**src/rtl/uart_pkg.sv**
```systemverilog
// Shared UART definitions: parity modes, receive states and counter sizing.
package uart_pkg;

    localparam int unsigned PAR_NONE = 0;
    localparam int unsigned PAR_ODD  = 1;
    localparam int unsigned PAR_EVEN = 2;

    typedef enum logic [2:0] {
        ST_IDLE,
        ST_START,
        ST_DATA,
        ST_PARITY,
        ST_STOP
    } rx_state_e;

    // Bits needed to hold 0..n-1, never less than one.
    function automatic int unsigned cnt_width(input int unsigned n);
        return (n <= 1) ? 1 : $clog2(n);
    endfunction

endpackage

```
**src/rtl/sync_2ff.sv**
```systemverilog
// Two-flop bit synchroniser with a parametrised reset value.
module sync_2ff #(
    parameter logic RST_VAL = 1'b0
) (
    input  logic clk,
    input  logic reset,
    input  logic i_d,
    output logic o_q
);

    logic r_meta;

    always_ff @(posedge clk) begin
        if (reset) begin
            r_meta <= RST_VAL;
            o_q    <= RST_VAL;
        end else begin
            r_meta <= i_d;
            o_q    <= r_meta;
        end
    end

endmodule

```
**src/rtl/uart_rx_os.sv**
```systemverilog
// Oversampling UART receiver: mid-bit sampling, optional parity, 1 or 2 stop bits,
// start-glitch rejection, and one-cycle done strobe with parity/framing flags.
module uart_rx_os
    import uart_pkg::*;
#(
    parameter int unsigned CLKS_PER_BIT = 16,
    parameter int unsigned DATA_BITS    = 8,
    parameter int unsigned PARITY       = 0,
    parameter int unsigned STOP_BITS    = 1
) (
    input  logic                 clk,
    input  logic                 reset,
    input  logic                 i_rx_data,
    output logic                 o_rx_done,
    output logic [DATA_BITS-1:0] o_rx_data,
    output logic                 o_parity_err,
    output logic                 o_frame_err
);

    localparam int unsigned CW = cnt_width(CLKS_PER_BIT);
    localparam int unsigned IW = cnt_width(DATA_BITS);

    localparam logic [CW-1:0] C_HALF_M1   = CW'(CLKS_PER_BIT / 2 - 1);
    localparam logic [CW-1:0] C_FULL_M1   = CW'(CLKS_PER_BIT - 1);
    localparam logic [IW-1:0] C_LAST_BIT  = IW'(DATA_BITS - 1);
    localparam logic          C_LAST_STOP = 1'(STOP_BITS - 1);
    localparam logic          C_HAS_PAR   = (PARITY != PAR_NONE);
    localparam logic          C_ODD       = (PARITY == PAR_ODD);

    logic                 w_rx_s;
    rx_state_e            r_state;
    logic [CW-1:0]        r_cnt;
    logic [IW-1:0]        r_bit_idx;
    logic                 r_stop_idx;
    logic [DATA_BITS-1:0] r_shift;
    logic                 r_par;
    logic                 r_perr;
    logic                 r_ferr;

    sync_2ff #(
        .RST_VAL (1'b1)
    ) u_sync (
        .clk   (clk),
        .reset (reset),
        .i_d   (i_rx_data),
        .o_q   (w_rx_s)
    );

    // Frame FSM and datapath; outputs update only on the final stop sample.
    always_ff @(posedge clk) begin
        if (reset) begin
            r_state      <= ST_IDLE;
            r_cnt        <= '0;
            r_bit_idx    <= '0;
            r_stop_idx   <= 1'b0;
            r_shift      <= '0;
            r_par        <= 1'b0;
            r_perr       <= 1'b0;
            r_ferr       <= 1'b0;
            o_rx_done    <= 1'b0;
            o_rx_data    <= '0;
            o_parity_err <= 1'b0;
            o_frame_err  <= 1'b0;
        end else begin
            o_rx_done <= 1'b0;
            case (r_state)
                ST_IDLE: begin
                    if (!w_rx_s) begin
                        r_state <= ST_START;
                        r_cnt   <= '0;
                        r_par   <= 1'b0;
                        r_perr  <= 1'b0;
                        r_ferr  <= 1'b0;
                    end
                end
                ST_START: begin
                    if (r_cnt == C_HALF_M1) begin
                        r_cnt     <= '0;
                        r_bit_idx <= '0;
                        r_state   <= w_rx_s ? ST_IDLE : ST_DATA;
                    end else begin
                        r_cnt <= r_cnt + 1'b1;
                    end
                end
                ST_DATA: begin
                    if (r_cnt == C_FULL_M1) begin
                        r_cnt   <= '0;
                        r_shift <= {w_rx_s, r_shift[DATA_BITS-1:1]};
                        r_par   <= r_par ^ w_rx_s;
                        if (r_bit_idx == C_LAST_BIT) begin
                            r_stop_idx <= 1'b0;
                            r_state    <= C_HAS_PAR ? ST_PARITY : ST_STOP;
                        end else begin
                            r_bit_idx <= r_bit_idx + 1'b1;
                        end
                    end else begin
                        r_cnt <= r_cnt + 1'b1;
                    end
                end
                ST_PARITY: begin
                    if (r_cnt == C_FULL_M1) begin
                        r_cnt   <= '0;
                        r_perr  <= r_par ^ w_rx_s ^ C_ODD;
                        r_state <= ST_STOP;
                    end else begin
                        r_cnt <= r_cnt + 1'b1;
                    end
                end
                ST_STOP: begin
                    if (r_cnt == C_FULL_M1) begin
                        r_cnt <= '0;
                        // Leave at mid-stop so an immediate next start is not missed.
                        if (r_stop_idx == C_LAST_STOP) begin
                            o_rx_data    <= r_shift;
                            o_parity_err <= r_perr & C_HAS_PAR;
                            o_frame_err  <= r_ferr | ~w_rx_s;
                            o_rx_done    <= 1'b1;
                            r_state      <= ST_IDLE;
                        end else begin
                            r_ferr     <= r_ferr | ~w_rx_s;
                            r_stop_idx <= 1'b1;
                        end
                    end else begin
                        r_cnt <= r_cnt + 1'b1;
                    end
                end
                default: r_state <= ST_IDLE;
            endcase
        end
    end

endmodule

```
**config.mk**
```make
export PLATFORM = ihp-sg13g2
export DESIGN_NAME = uart_rx_os
export DESIGN_NICKNAME = d
export VERILOG_FILES = /design/src/rtl/uart_pkg.sv /design/src/rtl/sync_2ff.sv /design/src/rtl/uart_rx_os.sv
export SDC_FILE = /design/constraint.sdc
export NUM_CORES = 1
export LEC_CHECK = 0
export BUFFER_PORTS_ARGS = -buffer_cell sg13g2_buf_2
export CAP_MARGIN = 25
export CORE_MARGIN = 22
export CORE_UTILIZATION = 61
export DETAILED_ROUTE_END_ITERATION = 16
export PLACE_DENSITY = 0.84
export REMOVE_ABC_BUFFERS = 1
export SYNTH_ARGS = -nofsm -noshare
export SYNTH_HDL_FRONTEND = slang
export SYNTH_HIERARCHICAL = 1
export SYNTH_SLANG_ARGS = --single-unit
```
**constraint.sdc**
```tcl
create_clock -name clk -period 3.1 [get_ports clk]
set_input_delay 0.465 -clock clk [delete_from_list [all_inputs] [get_ports clk]]
set_output_delay 0.465 -clock clk [all_outputs]
set_load 0.1 [all_outputs]
```
**Word level (Yosys, flattened, before mapping)**

Index checks and enable logic that the tools add are counted.

- Input bits: 3
- Logic and storage cells: 75
- Output and inout port bits: 11
- Register bits: 32

- Reduce and logical (&&, ||, !) cells: 14
- Bitwise operators: 5
- Mux-type cells: 27
- Equal/unequal tests: 16
- $add $sub $neg: 2

Operators by type and width:

| cell | number |
|---|---|
| 3-bit two-way mux | 10 |
| 2-bit != test (second input constant) | 9 |
| 3-bit one-hot mux with 5 select lines | 1 |
| 4-bit two-way mux | 3 |
| 4-bit one-hot mux with 3 select lines | 1 |
| 4-bit AND reduction | 3 |
| 1-bit two-way mux | 8 |
| 7-bit AND reduction | 1 |
| 3-bit by 2-bit == test with 1-bit output (second input constant) | 2 |
| 3-bit == test (second input constant) | 2 |
| 3-bit one-hot mux with 2 select lines | 1 |
| 2-bit nonzero test | 3 |
| 3-bit OR reduction | 2 |
| 4-bit by 1-bit adder with 4-bit output (second input constant) | 1 |
| 4-bit by 3-bit == test with 1-bit output (second input constant) | 1 |
| 4-bit == test (second input constant) | 1 |
| 1-bit inverter | 4 |
| 1-bit one-hot mux with 2 select lines | 2 |
| 2-bit AND reduction | 2 |
| 3-bit by 1-bit adder with 3-bit output (second input constant) | 1 |
| 3-bit by 1-bit == test with 1-bit output (second input constant) | 1 |
| 3-bit logical NOT | 1 |
| 3-bit AND reduction | 1 |
| 3-bit nonzero test | 1 |
| other kinds (2) | 2 |

**Depth between registers and ports, before layout**

Gate-level depths: netlist of run 1.

- Depth in word-level cells: 5
- Gate-level depth with buffers: 7

**Modules after synthesis**

The synthesis of run 1 kept the hierarchy.

By module, submodules not included:

| module | area an instance (µm²) | sequential area each (µm²) | cells an instance | times used |
|---|---|---|---|---|
| uart_rx_os | 2676.2 | 1420.7 | 170 | 1 |
| sync_2ff | 123.4 | 98.0 | 5 | 1 |

**Worst setup path after synthesis of run 1**

No wires, ideal clock.

- Path kind: reg2reg
- Start point: register r_cnt[0]
- End point: register r_bit_idx[1]
- Stages on the path, launching flop included: 7
- Data required time: 2974 ps
- Slack: 2053 ps
- Arrival time: 921 ps
- Path through: dfrbpq_1 buf_8 and3_2 nand2_2 nor3_2 nand3b_1 a21oi_1

- Longest elaborated chain between the ends: 3
- Elaborated cells between the ends (all ways): 5
- Classes of those cells: 4 x eq/ne; 1 x reduce/logical

RTL lines:

| what | RTL line | RTL |
|---|---|---|
| start: declaration | uart_rx_os.sv:32 | `logic [CW-1:0] r_cnt;` |
| start signal: assignment | uart_rx_os.sv:82 | `r_cnt <= r_cnt + 1'b1;` |
| start signal: assignment | uart_rx_os.sv:97 | `r_cnt <= r_cnt + 1'b1;` |
| start signal: assignment | uart_rx_os.sv:106 | `r_cnt <= r_cnt + 1'b1;` |
| 4-bit == test / 4-bit by 3-bit == test with 1-bit output (equally long branches) | uart_rx_os.sv:86, uart_rx_os.sv:77 |  |
| 2-bit != test (no line) | -- |  |
| 4-bit AND reduction (no line) (*) | -- |  |
| end signal: assignment | uart_rx_os.sv:94 | `r_bit_idx <= r_bit_idx + 1'b1;` |
| end: declaration | uart_rx_os.sv:33 | `logic [IW-1:0] r_bit_idx;` |

Mark *: on every way between the ends. The rest lies on a longest branch, timed or not.
A chain may end at the register's enable or synchronous reset.

**Worst setup path in the final report of run 1**

- Start point: register r_cnt[0]
- End point: register r_shift[7]

- Longest elaborated chain between the ends: 2

RTL lines:

| what | RTL line | RTL |
|---|---|---|
| 4-bit == test | uart_rx_os.sv:86 | `if (r_cnt == C_FULL_M1) begin` |
| 2-bit AND reduction (no line) | -- |  |
| end signal: assignment | uart_rx_os.sv:88 | `r_shift <= {w_rx_s, r_shift[DATA_BITS-1:1]};` |
| end: declaration | uart_rx_os.sv:35 | `logic [DATA_BITS-1:0] r_shift;` |

No other way between the ends.

==> PnR_summary.wiki, run 1 <==
{| class="wikitable"
! Metric !! Value
|-
| Register-to-register setup slack || 1.77 ns
|-
| Worst Reg2Reg Path Length in Cells || 7
|-
| Syn Inst Count || 175
|-
| Boundary pin count || 14
|-
| Setup total negative slack || 0 ns
|-
| Maximum resistive drop on vdd || 1.579 mV
|-
| Half-perimeter wire length after placement || 3304 µm
|-
| Maximum number of pins on one net before global-route repair || 9
|-
| Max-slew headroom || 0.8925
|-
| Largest family of logic cells by synthesized area || simple AND/OR/NAND/NOR gates
|-
| Count of buffers from port buffering || 12
|-
| Cell Area, Placed || 3101 µm²
|-
| Total power per unit cell area || 221.1 nW/µm²
|-
| ANT cells || 0
|-
| Final core utilization || 0.7382
|-
| RSZ-0062 raised after global routing || no
|-
| Total global-route track usage || 0.05282
|-
| Static leakage || 82.22 nW
|-
| Post-synthesis share of cell area spent on xor and xnor gates || 0.005185
|-
| Number of nets with antenna violations after routing || 0
|-
| Post-synthesis register bit count || 31
|-
| Height of the chip || 111.7 µm
|-
| Clock insertion delay at the later pin of the skew report || 0.23 ns
|-
| Startpoint of the most critical register-to-register path || r_cnt[0]$_SDFFE_PP0P_
|-
| Netlist Area Pre-Place || 2800 µm²
|-
| Maximum clock path buffer count || 2
|-
| Post-route standard cell area excluding fillers || 3188 µm²
|-
| Post-route fraction of the period consumed by the critical path || 0.4300
|-
| Worst hold path startpoint || r_ferr$_SDFFE_PP0P_
|-
| Finished Layout Cells || 226
|-
| Crit path top cell by count || buf_1
|-
| TritonCTS Sinks || 31
|-
| Drt first-iter violations || 91
|-
| Global placer's final weighted congestion || 0.4810
|-
| Time the final worst path needs with I/O delays and setup || 1.333 ns
|-
| Setup Crit Path Kind || reg -> reg
|-
| Crit path DAT || 1.43 ns
|-
| Highest net fanout along the worst path || 8
|-
| Outcome || completed
|-
| Setup crit start kind || flop
|-
| CP max stage delay || 0.22 ns
|-
| Number of distinct library cells after synthesis || 28
|-
| Number of max-fanout violations in the final report || 0
|-
| Inserted tap cell count || 0
|-
| Setup Viol. Count Final || 0
|-
| Crit path cell chain || buf_1, and3_2, nand2_2, nor3_2, buf_1, nand2_1, a21oi_1
|-
| Count of max-cap constraint violations || 0
|-
| Post-placement setup slack || 1.799 ns
|-
| Reg-to-reg endpoint || r_shift[7]$_SDFFE_PP0P_
|-
| Ratio of routed vias to standard cells || 5.611
|-
| Quantity of hold-fixing buffers added after cts || 0
|-
| Fraction of the mapped netlist area in compound gates || 0.1503
|-
| Critical-path top delay cell || and3_2
|-
| Total die area || 12490 µm²
|-
| Category of the worst setup path capture point || flop
|-
| Num CTS Buffers || 9
|-
| Maximum level of the CTS H-tree || 3
|-
| Count of pins over their slew limit || 0
|-
| Multiplexer share of the synthesized area || 0.006481
|-
| Upper clock frequency limit || 0.7501 GHz
|-
| Initial antenna violation count || 0
|-
| Initial Utilization || 0.6483
|-
| Routed length per placed instance || 18.94 µm
|-
| Tightest Pin Transition || 0.2694 ns
|-
| Routed Wire Length || 4280 µm
|-
| Area growth from synthesis to layout || 13.87%
|-
| Std-Cell Core Area || 4318 µm²
|-
| Hold slack final || 0.2988 ns
|-
| Via Count || 1268
|-
| Clk pin slew, worst setup/hold paths || 0.05 ns
|-
| Proportion of layout cells with a drive suffix above 1 || 0.1150
|-
| Hold Crit Depth || 2
|-
| Drt drc || 0
|-
| Min-Delay Path Class || reg -> reg
|-
| Cells after DPL || 216
|-
| Setup WS post-layout || 1.767 ns
|-
| Sequential area share after synthesis || 0.5425
|-
| Total of fill cells in the finished design || 201
|-
| Global-route wire length before repair || 7329 µm
|-
| Hold Path Sink || r_ferr$_SDFFE_PP0P_
|-
| Count of synthesis-stage warnings from yosys || 4
|-
| Worst clock skew on the final layout || 0.006444 ns
|-
| Root buffer cell || buf_2
|-
| Post-layout net count || 230
|-
| Basic-gate share of the synthesized area counting and, or, nand and nor cells || 0.2456
|-
| Number of global-route vias before repair || 1276
|-
| Global route total overflow || 0
|-
| Average cell area after synthesis || 16.00 µm²
|-
| Number of optimization iterations in the first detailed-route pass || 4
|-
| CTS tree || built
|-
| Commonest non-fill, non-tap cell in the layout || nand2_1
|-
| Chip Width || 111.7 µm
|-
| Total count of hold-check failures in the final report || 0
|-
| Overall Power || 704.7 µW
|-
| Number of post-CTS setup repair buffers || 0
|-
| Most frequent cells in the layout || nand2_1, a21oi_1, dfrbpq_1, tiehi, buf_2
|-
| # resized after CTS || 0
|-
| Placement Rows || 17
|-
| Endpoint required time on the critical path || 3.20 ns
|}
==> layer usage <==
layer / part of all wire / wire length (µm) / GRT usage
Metal5: 0 / 0 / 0
Metal4: 0.029 / 126 / 0
Metal3: 0.44 / 1874 / 0.07876
Metal2: 0.53 / 2279 / 0.1406
==> registers in the layout, summed over array words and instances (netlist names) <==
register,count
o_rx_done,1
r_state,3
u_sync/r_meta,1
r_ferr,1
r_bit_idx,3
o_frame_err,1
r_cnt,4
r_shift,8
o_rx_data,8
u_sync/o_q,1
==> critical path, delay by kind of cell (launching register included) <==
kind / cells / cell delay (ns)
buffers and inverters: 2 / 0.34
AOI/OAI and AO/OA: 1 / 0.07
DFF: 1 / 0.21
and+or+nand+nor: 4 / 0.59
==> final cells by class <==
class                      instances  area [µm²]  share of cell area
sequential                        31        1519              0.4764
clock buffer                       9       81.65             0.02561
timing repair buffer              22       181.4             0.05692
tie                               32       232.2             0.07285
inverter                           5       27.22            0.008537
clock inverter                     1       5.443            0.001707
multi-input combinational        126        1141              0.3580
==> synthesized netlist by cell type <==
cell / count / area, µm²
nand3b_1: 1 / 12.70
tielo: 1 / 7.258
or2_1: 3 / 27.22
a21oi_1: 32 / 290.3
mux2_1: 1 / 18.14
buf_1: 8 / 58.06
nand3_1: 5 / 45.36
nor2b_1: 2 / 18.14
o21ai_1: 12 / 108.9
nor2_1: 11 / 79.83
or3_1: 3 / 38.10
nor3_2: 2 / 32.66
nand2b_2: 1 / 14.52
nor4_1: 1 / 10.89
a22oi_1: 2 / 21.70
and3_2: 1 / 12.70
and3_1: 3 / 38.10
nor3_1: 4 / 36.29
buf_8: 1 / 23.59
xnor2_1: 1 / 14.52
and2_1: 3 / 27.22
nand2_1: 35 / 254.0
inv_1: 5 / 27.22
buf_2: 1 / 9.072
dfrbpq_1: 31 / 1519
tiehi: 2 / 14.52
and4_1: 2 / 29.03
nand2_2: 1 / 10.89
==> how the worst max path moves through the flow <==
stage / from / end / slack [ns] / depth (start not counted)
floorplan: r_state[0]$_SDFFE_PP0P_ / o_frame_err$_SDFFE_PP0P_ / 1.85 / 5
global placement: r_cnt[0]$_SDFFE_PP0P_ / r_shift[6]$_SDFFE_PP0P_ / 1.87 / 7
detailed placement: r_cnt[0]$_SDFFE_PP0P_ / r_shift[7]$_SDFFE_PP0P_ / 1.80 / 7
CTS: r_cnt[0]$_SDFFE_PP0P_ / r_shift[7]$_SDFFE_PP0P_ / 1.77 / 7
global route: r_cnt[0]$_SDFFE_PP0P_ / r_shift[7]$_SDFFE_PP0P_ / 1.65 / 7
finish: r_cnt[0]$_SDFFE_PP0P_ / r_shift[7]$_SDFFE_PP0P_ / 1.77 / 7
==> kinds of logic (layout without fill, tap and decap cells) <==
logic type	count (synthesis)	in the layout
flip-flops	31	31
buffers and inverters	15	37
AO/OA/AOI/OAI	46	46
multiplexers	1	1
other	3	32
XOR/XNOR	1	1
AND/OR/NAND/NOR	78	78
==> report_power, final <==
group	internal, mW	switching (mW)	total, mW
registers	0.539	0.00195	0.541
logic	0.00589	0.0173	0.0232
clock network	0.0577	0.0826	0.140
Note: power is estimated with default switching activity, not from simulation.
==> run 2, diff against run 1 <==
Settings changed: CORE_UTILIZATION 61 to 58, PLACE_DENSITY 0.84 to 0.8.
Clock period 3.1 ns to 1.3 ns, I/O delays scaled along.
==> PnR_summary.wiki, run 2 (synthesis gave the netlist of run 1 again) <==
{| class="wikitable"
! Metric !! Value
|-
| Outcome || completed
|-
| Time the final worst path needs with I/O delays and setup || 1.207 ns
|-
| Highest net fanout along the worst path || 8
|-
| Routed length per placed instance || 20.77 µm
|-
| Tightest Pin Transition || 0.3008 ns
|-
| Boundary pin count || 14
|-
| Placement Rows || 18
|-
| Global placer's final weighted congestion || 0.4870
|-
| Inserted tap cell count || 0
|-
| Most frequent cells in the layout || nand2_1, a21oi_1, dfrbpq_1, tiehi, buf_2
|-
| Switching Power || 247.4 µW
|-
| Post-layout net count || 231
|-
| Root buffer cell || buf_2
|-
| Setup Crit Path Kind || reg -> reg
|-
| Post-placement setup slack || 0.09755 ns
|-
| RSZ-0062 raised after global routing || no
|-
| Crit path cell chain || and3_2, nand2_2, nor3_2, nand2_1, a21oi_1
|-
| Setup total negative slack || 0 ns
|-
| CTS tree || built
|-
| Sequential cell fraction of total power || 0.766
|-
| Crit path DAT || 1.30 ns
|-
| ANT cells || 0
|-
| Number of nets with antenna violations after routing || 0
|-
| Global-route wire length before repair || 7747 µm
|-
| Total of fill cells in the finished design || 248
|-
| Cells after DPL || 217
|-
| Drt drc || 0
|-
| Critical-path top delay cell || nor3_2
|-
| Maximum level of the CTS H-tree || 3
|-
| Std-Cell Core Area || 4703 µm²
|-
| Quantity of hold-fixing buffers added after cts || 0
|-
| Setup Viol. Count Final || 0
|-
| Total power per unit cell area || 526.5 nW/µm²
|-
| Clock insertion delay at the later pin of the skew report || 0.23 ns
|-
| Category of cells accounting for the largest share of critical-path delay || simple AND/OR/NAND/NOR gates
|-
| Routed Wire Length || 4714 µm
|-
| Routed wl Metal4 || 234 µm
|-
| Post-route standard cell area excluding fillers || 3201 µm²
|-
| Detail Route Metal3 WL || 1884 µm
|-
| Clk pin slew, worst setup/hold paths || 0.05 ns
|-
| Final core utilization || 0.6806
|-
| Number of optimization iterations in the first detailed-route pass || 4
|-
| Commonest non-fill, non-tap cell in the layout || nand2_1
|-
| Critical path buffer and inverter count || 0
|-
| Chip Width || 113.5 µm
|-
| Total die area || 12880 µm²
|-
| Static leakage || 103.5 nW
|-
| Fraction of power consumed by combinational cells || 0.034
|-
| Maximum resistive drop on vdd || 3.911 mV
|-
| Internal Pwr Total || 1.438 mW
|-
| Wire length on Metal2 || 2595 µm
|-
| Initial Utilization || 0.5953
|-
| TritonCTS Sinks || 31
|-
| Category of the worst setup path capture point || flop
|-
| Initial antenna violation count || 0
|-
| Drt first-iter violations || 130
|-
| Finished Layout Cells || 227
|-
| Post-route fraction of the period consumed by the critical path || 0.9281
|-
| Height of the chip || 113.5 µm
|-
| Total count of hold-check failures in the final report || 0
|-
| Ratio of routed vias to standard cells || 5.683
|-
| Hold slack final || 0.1305 ns
|-
| Overall Power || 1.685 mW
|-
| Maximum number of pins on one net before global-route repair || 9
|-
| Count of max-cap constraint violations || 0
|-
| Switching share of power || 0.1468
|-
| Proportion of layout cells with a drive suffix above 1 || 0.1233
|-
| Global route total overflow || 0
|-
| Number of max-fanout violations in the final report || 0
|-
| Cell Area, Placed || 3108 µm²
|-
| Max-slew headroom || 0.8800
|-
| Count of pins over their slew limit || 0
|-
| CP max stage delay || 0.29 ns
|-
| Via Count || 1290
|-
| Half-perimeter wire length after placement || 3645 µm
|-
| Area growth from synthesis to layout || 14.32%
|-
| Top Registers || o_rx_data (8), r_shift (8), r_cnt (4)
|-
| Num CTS Buffers || 9
|-
| Min-Delay Path Class || in -> reg
|-
| Count of buffers from port buffering || 12
|-
| Number of global-route vias before repair || 1294
|-
| Worst clock skew on the final layout || 0.01021 ns
|-
| Upper clock frequency limit || 0.8288 GHz
|-
| Maximum clock path buffer count || 2
|-
| Endpoint required time on the critical path || 1.40 ns
|-
| Setup WS post-layout || 0.09341 ns
|-
| Setup crit start kind || flop
|-
| Clk pwr share || 0.201
|-
| Total global-route track usage || 0.05664
|}
## run 2: cell count changes in the layout (fill, tap and decap cells not counted)
| cell | change |
|---|---|
| buf_2 | +1 |
| nor2_1 | -1 |
| nor2_2 | +1 |
## run 2: worst register-to-register path: stages, from the launching register on
cell      delay [ns]
dfrbpq_1        0.25
and3_2          0.23
nand2_2         0.11
nor3_2          0.29
nand2_1         0.11
a21oi_1         0.09
## run 2: routing by layer
layer   vias to the layer above  track usage  share of wire
Metal5                        -            0              0
Metal4                        0    0.0007680          0.050
Metal3                       46      0.07756           0.40
Metal2                      557       0.1594           0.55
Metal1                      687            -              -
## run 2: cell type report
cell class / count / area, µm² / area share
multi-input cells: 126 / 1145 / 0.3577
repair buffers: 23 / 190.5 / 0.05952
tie cells: 32 / 232.2 / 0.07256
inverters: 5 / 27.22 / 0.008503
clock inverters: 1 / 5.443 / 0.001701
flip-flops and latches: 31 / 1519 / 0.4745
clock buffers: 9 / 81.65 / 0.02551
## run 2: path summary, 6_finish.rpt
path                             from                   endpoint  slack, ns  depth (start not counted)
max reg2reg     r_cnt[1]$_SDFFE_PP0P_  o_rx_data[7]$_SDFFE_PP0P_       0.09                          5
min                         i_rx_data   u_sync/r_meta$_SDFF_PP1_       0.13                          2
max             r_cnt[1]$_SDFFE_PP0P_  o_rx_data[7]$_SDFFE_PP0P_       0.09                          5
min reg2reg  u_sync/r_meta$_SDFF_PP1_      u_sync/o_q$_SDFF_PP1_       0.30                          1
## run 2: power by group through the flow
stage          clock (mW)  combinational [mW]  sequential (mW)
2_1_floorplan           0              0.0327             1.31
3_3_place_gp            0              0.0521             1.31
3_5_place_dp            0              0.0544             1.31
4_1_cts             0.349              0.0544             1.29
5_1_grt             0.386              0.0631             1.29
6_report            0.338              0.0568             1.29
## run 2: what timing repair did
action / CTS / global route
endpoints found under the setup margin: 0 / 6
resized for setup: 0 / 2
endpoints found under the hold margin: 0 / 0
setup buffers: 0 / 0
==> run 3, diff against run 2 <==
Settings changed: BUFFER_PORTS_ARGS -buffer_cell sg13g2_buf_2 to default, CORE_UTILIZATION 58 to 61, DONT_BUFFER_PORTS from default to 1, PLACE_DENSITY 0.8 to 0.81.
==> PnR_summary.wiki, run 3 (synthesis gave the netlist of run 1 again) <==
{| class="wikitable"
! Metric !! Value
|-
| Number of optimization iterations in the first detailed-route pass || 4
|-
| Commonest non-fill, non-tap cell in the layout || nand2_1
|-
| Via Count || 1319
|-
| Height of the chip || 111.7 µm
|-
| Global route total overflow || 0
|-
| Drt drc || 0
|-
| Num CTS Buffers || 9
|-
| Std-Cell Core Area || 4318 µm²
|-
| Area growth from synthesis to layout || 14.52%
|-
| Ratio of routed vias to standard cells || 5.888
|-
| Number of global-route vias before repair || 1254
|-
| Routed length per placed instance || 22.85 µm
|-
| Internal Pwr Total || 1.440 mW
|-
| Most frequent cells in the layout || nand2_1, a21oi_1, dfrbpq_1, tiehi, buf_2
|-
| Crit path DAT || 1.35 ns
|-
| Post-layout net count || 228
|-
| Clk pin slew, worst setup/hold paths || 0.05 ns
|-
| Critical-path top delay cell || nor3_2
|-
| Setup Crit Path Kind || reg -> reg
|-
| Initial antenna violation count || 0
|-
| Global-route wire length before repair || 7812 µm
|-
| Maximum resistive drop on vdd || 5.110 mV
|-
| Total power per unit cell area || 529.9 nW/µm²
|-
| Top Registers || o_rx_data (8), r_shift (8), r_cnt (4)
|-
| Switching share of power || 0.1523
|-
| Time the final worst path needs with I/O delays and setup || 1.254 ns
|-
| Routed Wire Length || 5118 µm
|-
| Static leakage || 80.60 nW
|-
| Initial Utilization || 0.6483
|-
| Crit path cell chain || and3_2, nand2_2, nor3_2, nand2_1, a21oi_1
|-
| Fraction of power consumed by combinational cells || 0.034
|-
| CP max stage delay || 0.29 ns
|-
| Category of the worst setup path capture point || flop
|-
| Proportion of layout cells with a drive suffix above 1 || 0.1071
|-
| Setup total negative slack || 0 ns
|-
| Total count of hold-check failures in the final report || 0
|-
| ANT cells || 0
|-
| Maximum clock path buffer count || 2
|-
| Number of max-fanout violations in the final report || 1
|-
| Root buffer cell || buf_2
|-
| Number of nets with antenna violations after routing || 0
|-
| Switching Power || 258.7 µW
|-
| Outcome || complete, but fails checks
|-
| Chip Width || 111.7 µm
|-
| Worst clock skew on the final layout || 0.01899 ns
|-
| Highest net fanout along the worst path || 8
|-
| TritonCTS Sinks || 31
|-
| Count of pins over their slew limit || 0
|-
| Total global-route track usage || 0.05716
|-
| Clk pwr share || 0.207
|-
| CTS tree || built
|-
| Final core utilization || 0.7424
|-
| Endpoint required time on the critical path || 1.40 ns
|-
| Global placer's final weighted congestion || 0.4800
|-
| Max-slew headroom || 0.8348
|-
| Tightest Pin Transition || 0.4143 ns
|-
| Violated checks || max-fanout violations
|-
| Maximum number of pins on one net before global-route repair || 29
|-
| Register-to-register setup slack || 0.05 ns
|-
| Sequential cell fraction of total power || 0.759
|-
| Count of max-cap constraint violations || 0
|-
| Overall Power || 1.699 mW
|-
| Drt first-iter violations || 127
|-
| Total die area || 12490 µm²
|-
| Count of buffers from port buffering || 0
|-
| Maximum level of the CTS H-tree || 3
|-
| Placement Rows || 17
|-
| Clock insertion delay at the later pin of the skew report || 0.25 ns
|-
| Setup crit start kind || flop
|-
| Setup Viol. Count Final || 0
|-
| Min-Delay Path Class || in -> reg
|-
| Half-perimeter wire length after placement || 3556 µm
|-
| Inserted tap cell count || 0
|-
| Boundary pin count || 14
|-
| Hold slack final || 0.01430 ns
|-
| Post-route fraction of the period consumed by the critical path || 0.9645
|-
| Upper clock frequency limit || 0.7976 GHz
|}
## run 3: layout make-up
type                            instances  area, µm²
Timing Repair Buffer                   20      199.6
Sequential cell                        31       1519
Clock buffer                            9      81.65
Fill cell                             204       1112
Tie cell                               32      232.2
Multi-Input combinational cell        126       1141
Clock inverter                          1      5.443
Inverter                                5      27.22
## run 3: critical path, delay by kind of cell, from the launching register on
| kind | cells | cell delay, ns |
|---|---|---|
| AO/OA/AOI/OAI | 1 | 0.11 |
| flip-flops | 1 | 0.24 |
| AND/OR/NAND/NOR | 4 | 0.76 |
## run 3: what timing repair did
action                                 in CTS  in global routing
gates resized for setup                     0                  0
endpoints found under the hold margin       0                 11
setup buffers                               0                  0
hold buffers                                0                  4
## run 3: path summary, 6_finish.rpt
path / start / cells past startpoint / endpoint
worst max-delay path: r_cnt[1]$_SDFFE_PP0P_ / 5 / o_rx_data[5]$_SDFFE_PP0P_
worst min-delay path: reset / 1 / o_rx_data[7]$_SDFFE_PP0P_
worst min register to register: r_ferr$_SDFFE_PP0P_ / 2 / r_ferr$_SDFFE_PP0P_
worst max register to register: r_cnt[1]$_SDFFE_PP0P_ / 5 / o_rx_data[5]$_SDFFE_PP0P_
## run 3: routing by layer
| metal | wire [µm] | GRT usage |
|---|---|---|
| Metal5 | 0 | 0 |
| Metal4 | 171 | 0 |
| Metal3 | 2082 | 0.08137 |
| Metal2 | 2864 | 0.1573 |
## run 3: metrics by stage
stage / instances / cell area, µm² / setup WS (ns)
finish: 224 / 3206 / 0.04621
floorplan: 194 / 2919 / 0.04674
CTS: 220 / 3141 / 0.1078
detailed placement: 210 / 3054 / 0.1252
global route: 224 / 3206 / -0.003566
global placement: 210 / 3054 / 0.1761
## run 3: power by group through the flow
stage,combinational (mW),sequential [mW],clock (mW)
4_1_cts,0.0417,1.29,0.362
6_report,0.0573,1.29,0.352
3_5_place_dp,0.0416,1.31,0
5_1_grt,0.0639,1.29,0.390
3_3_place_gp,0.0406,1.31,0
2_1_floorplan,0.0327,1.31,0
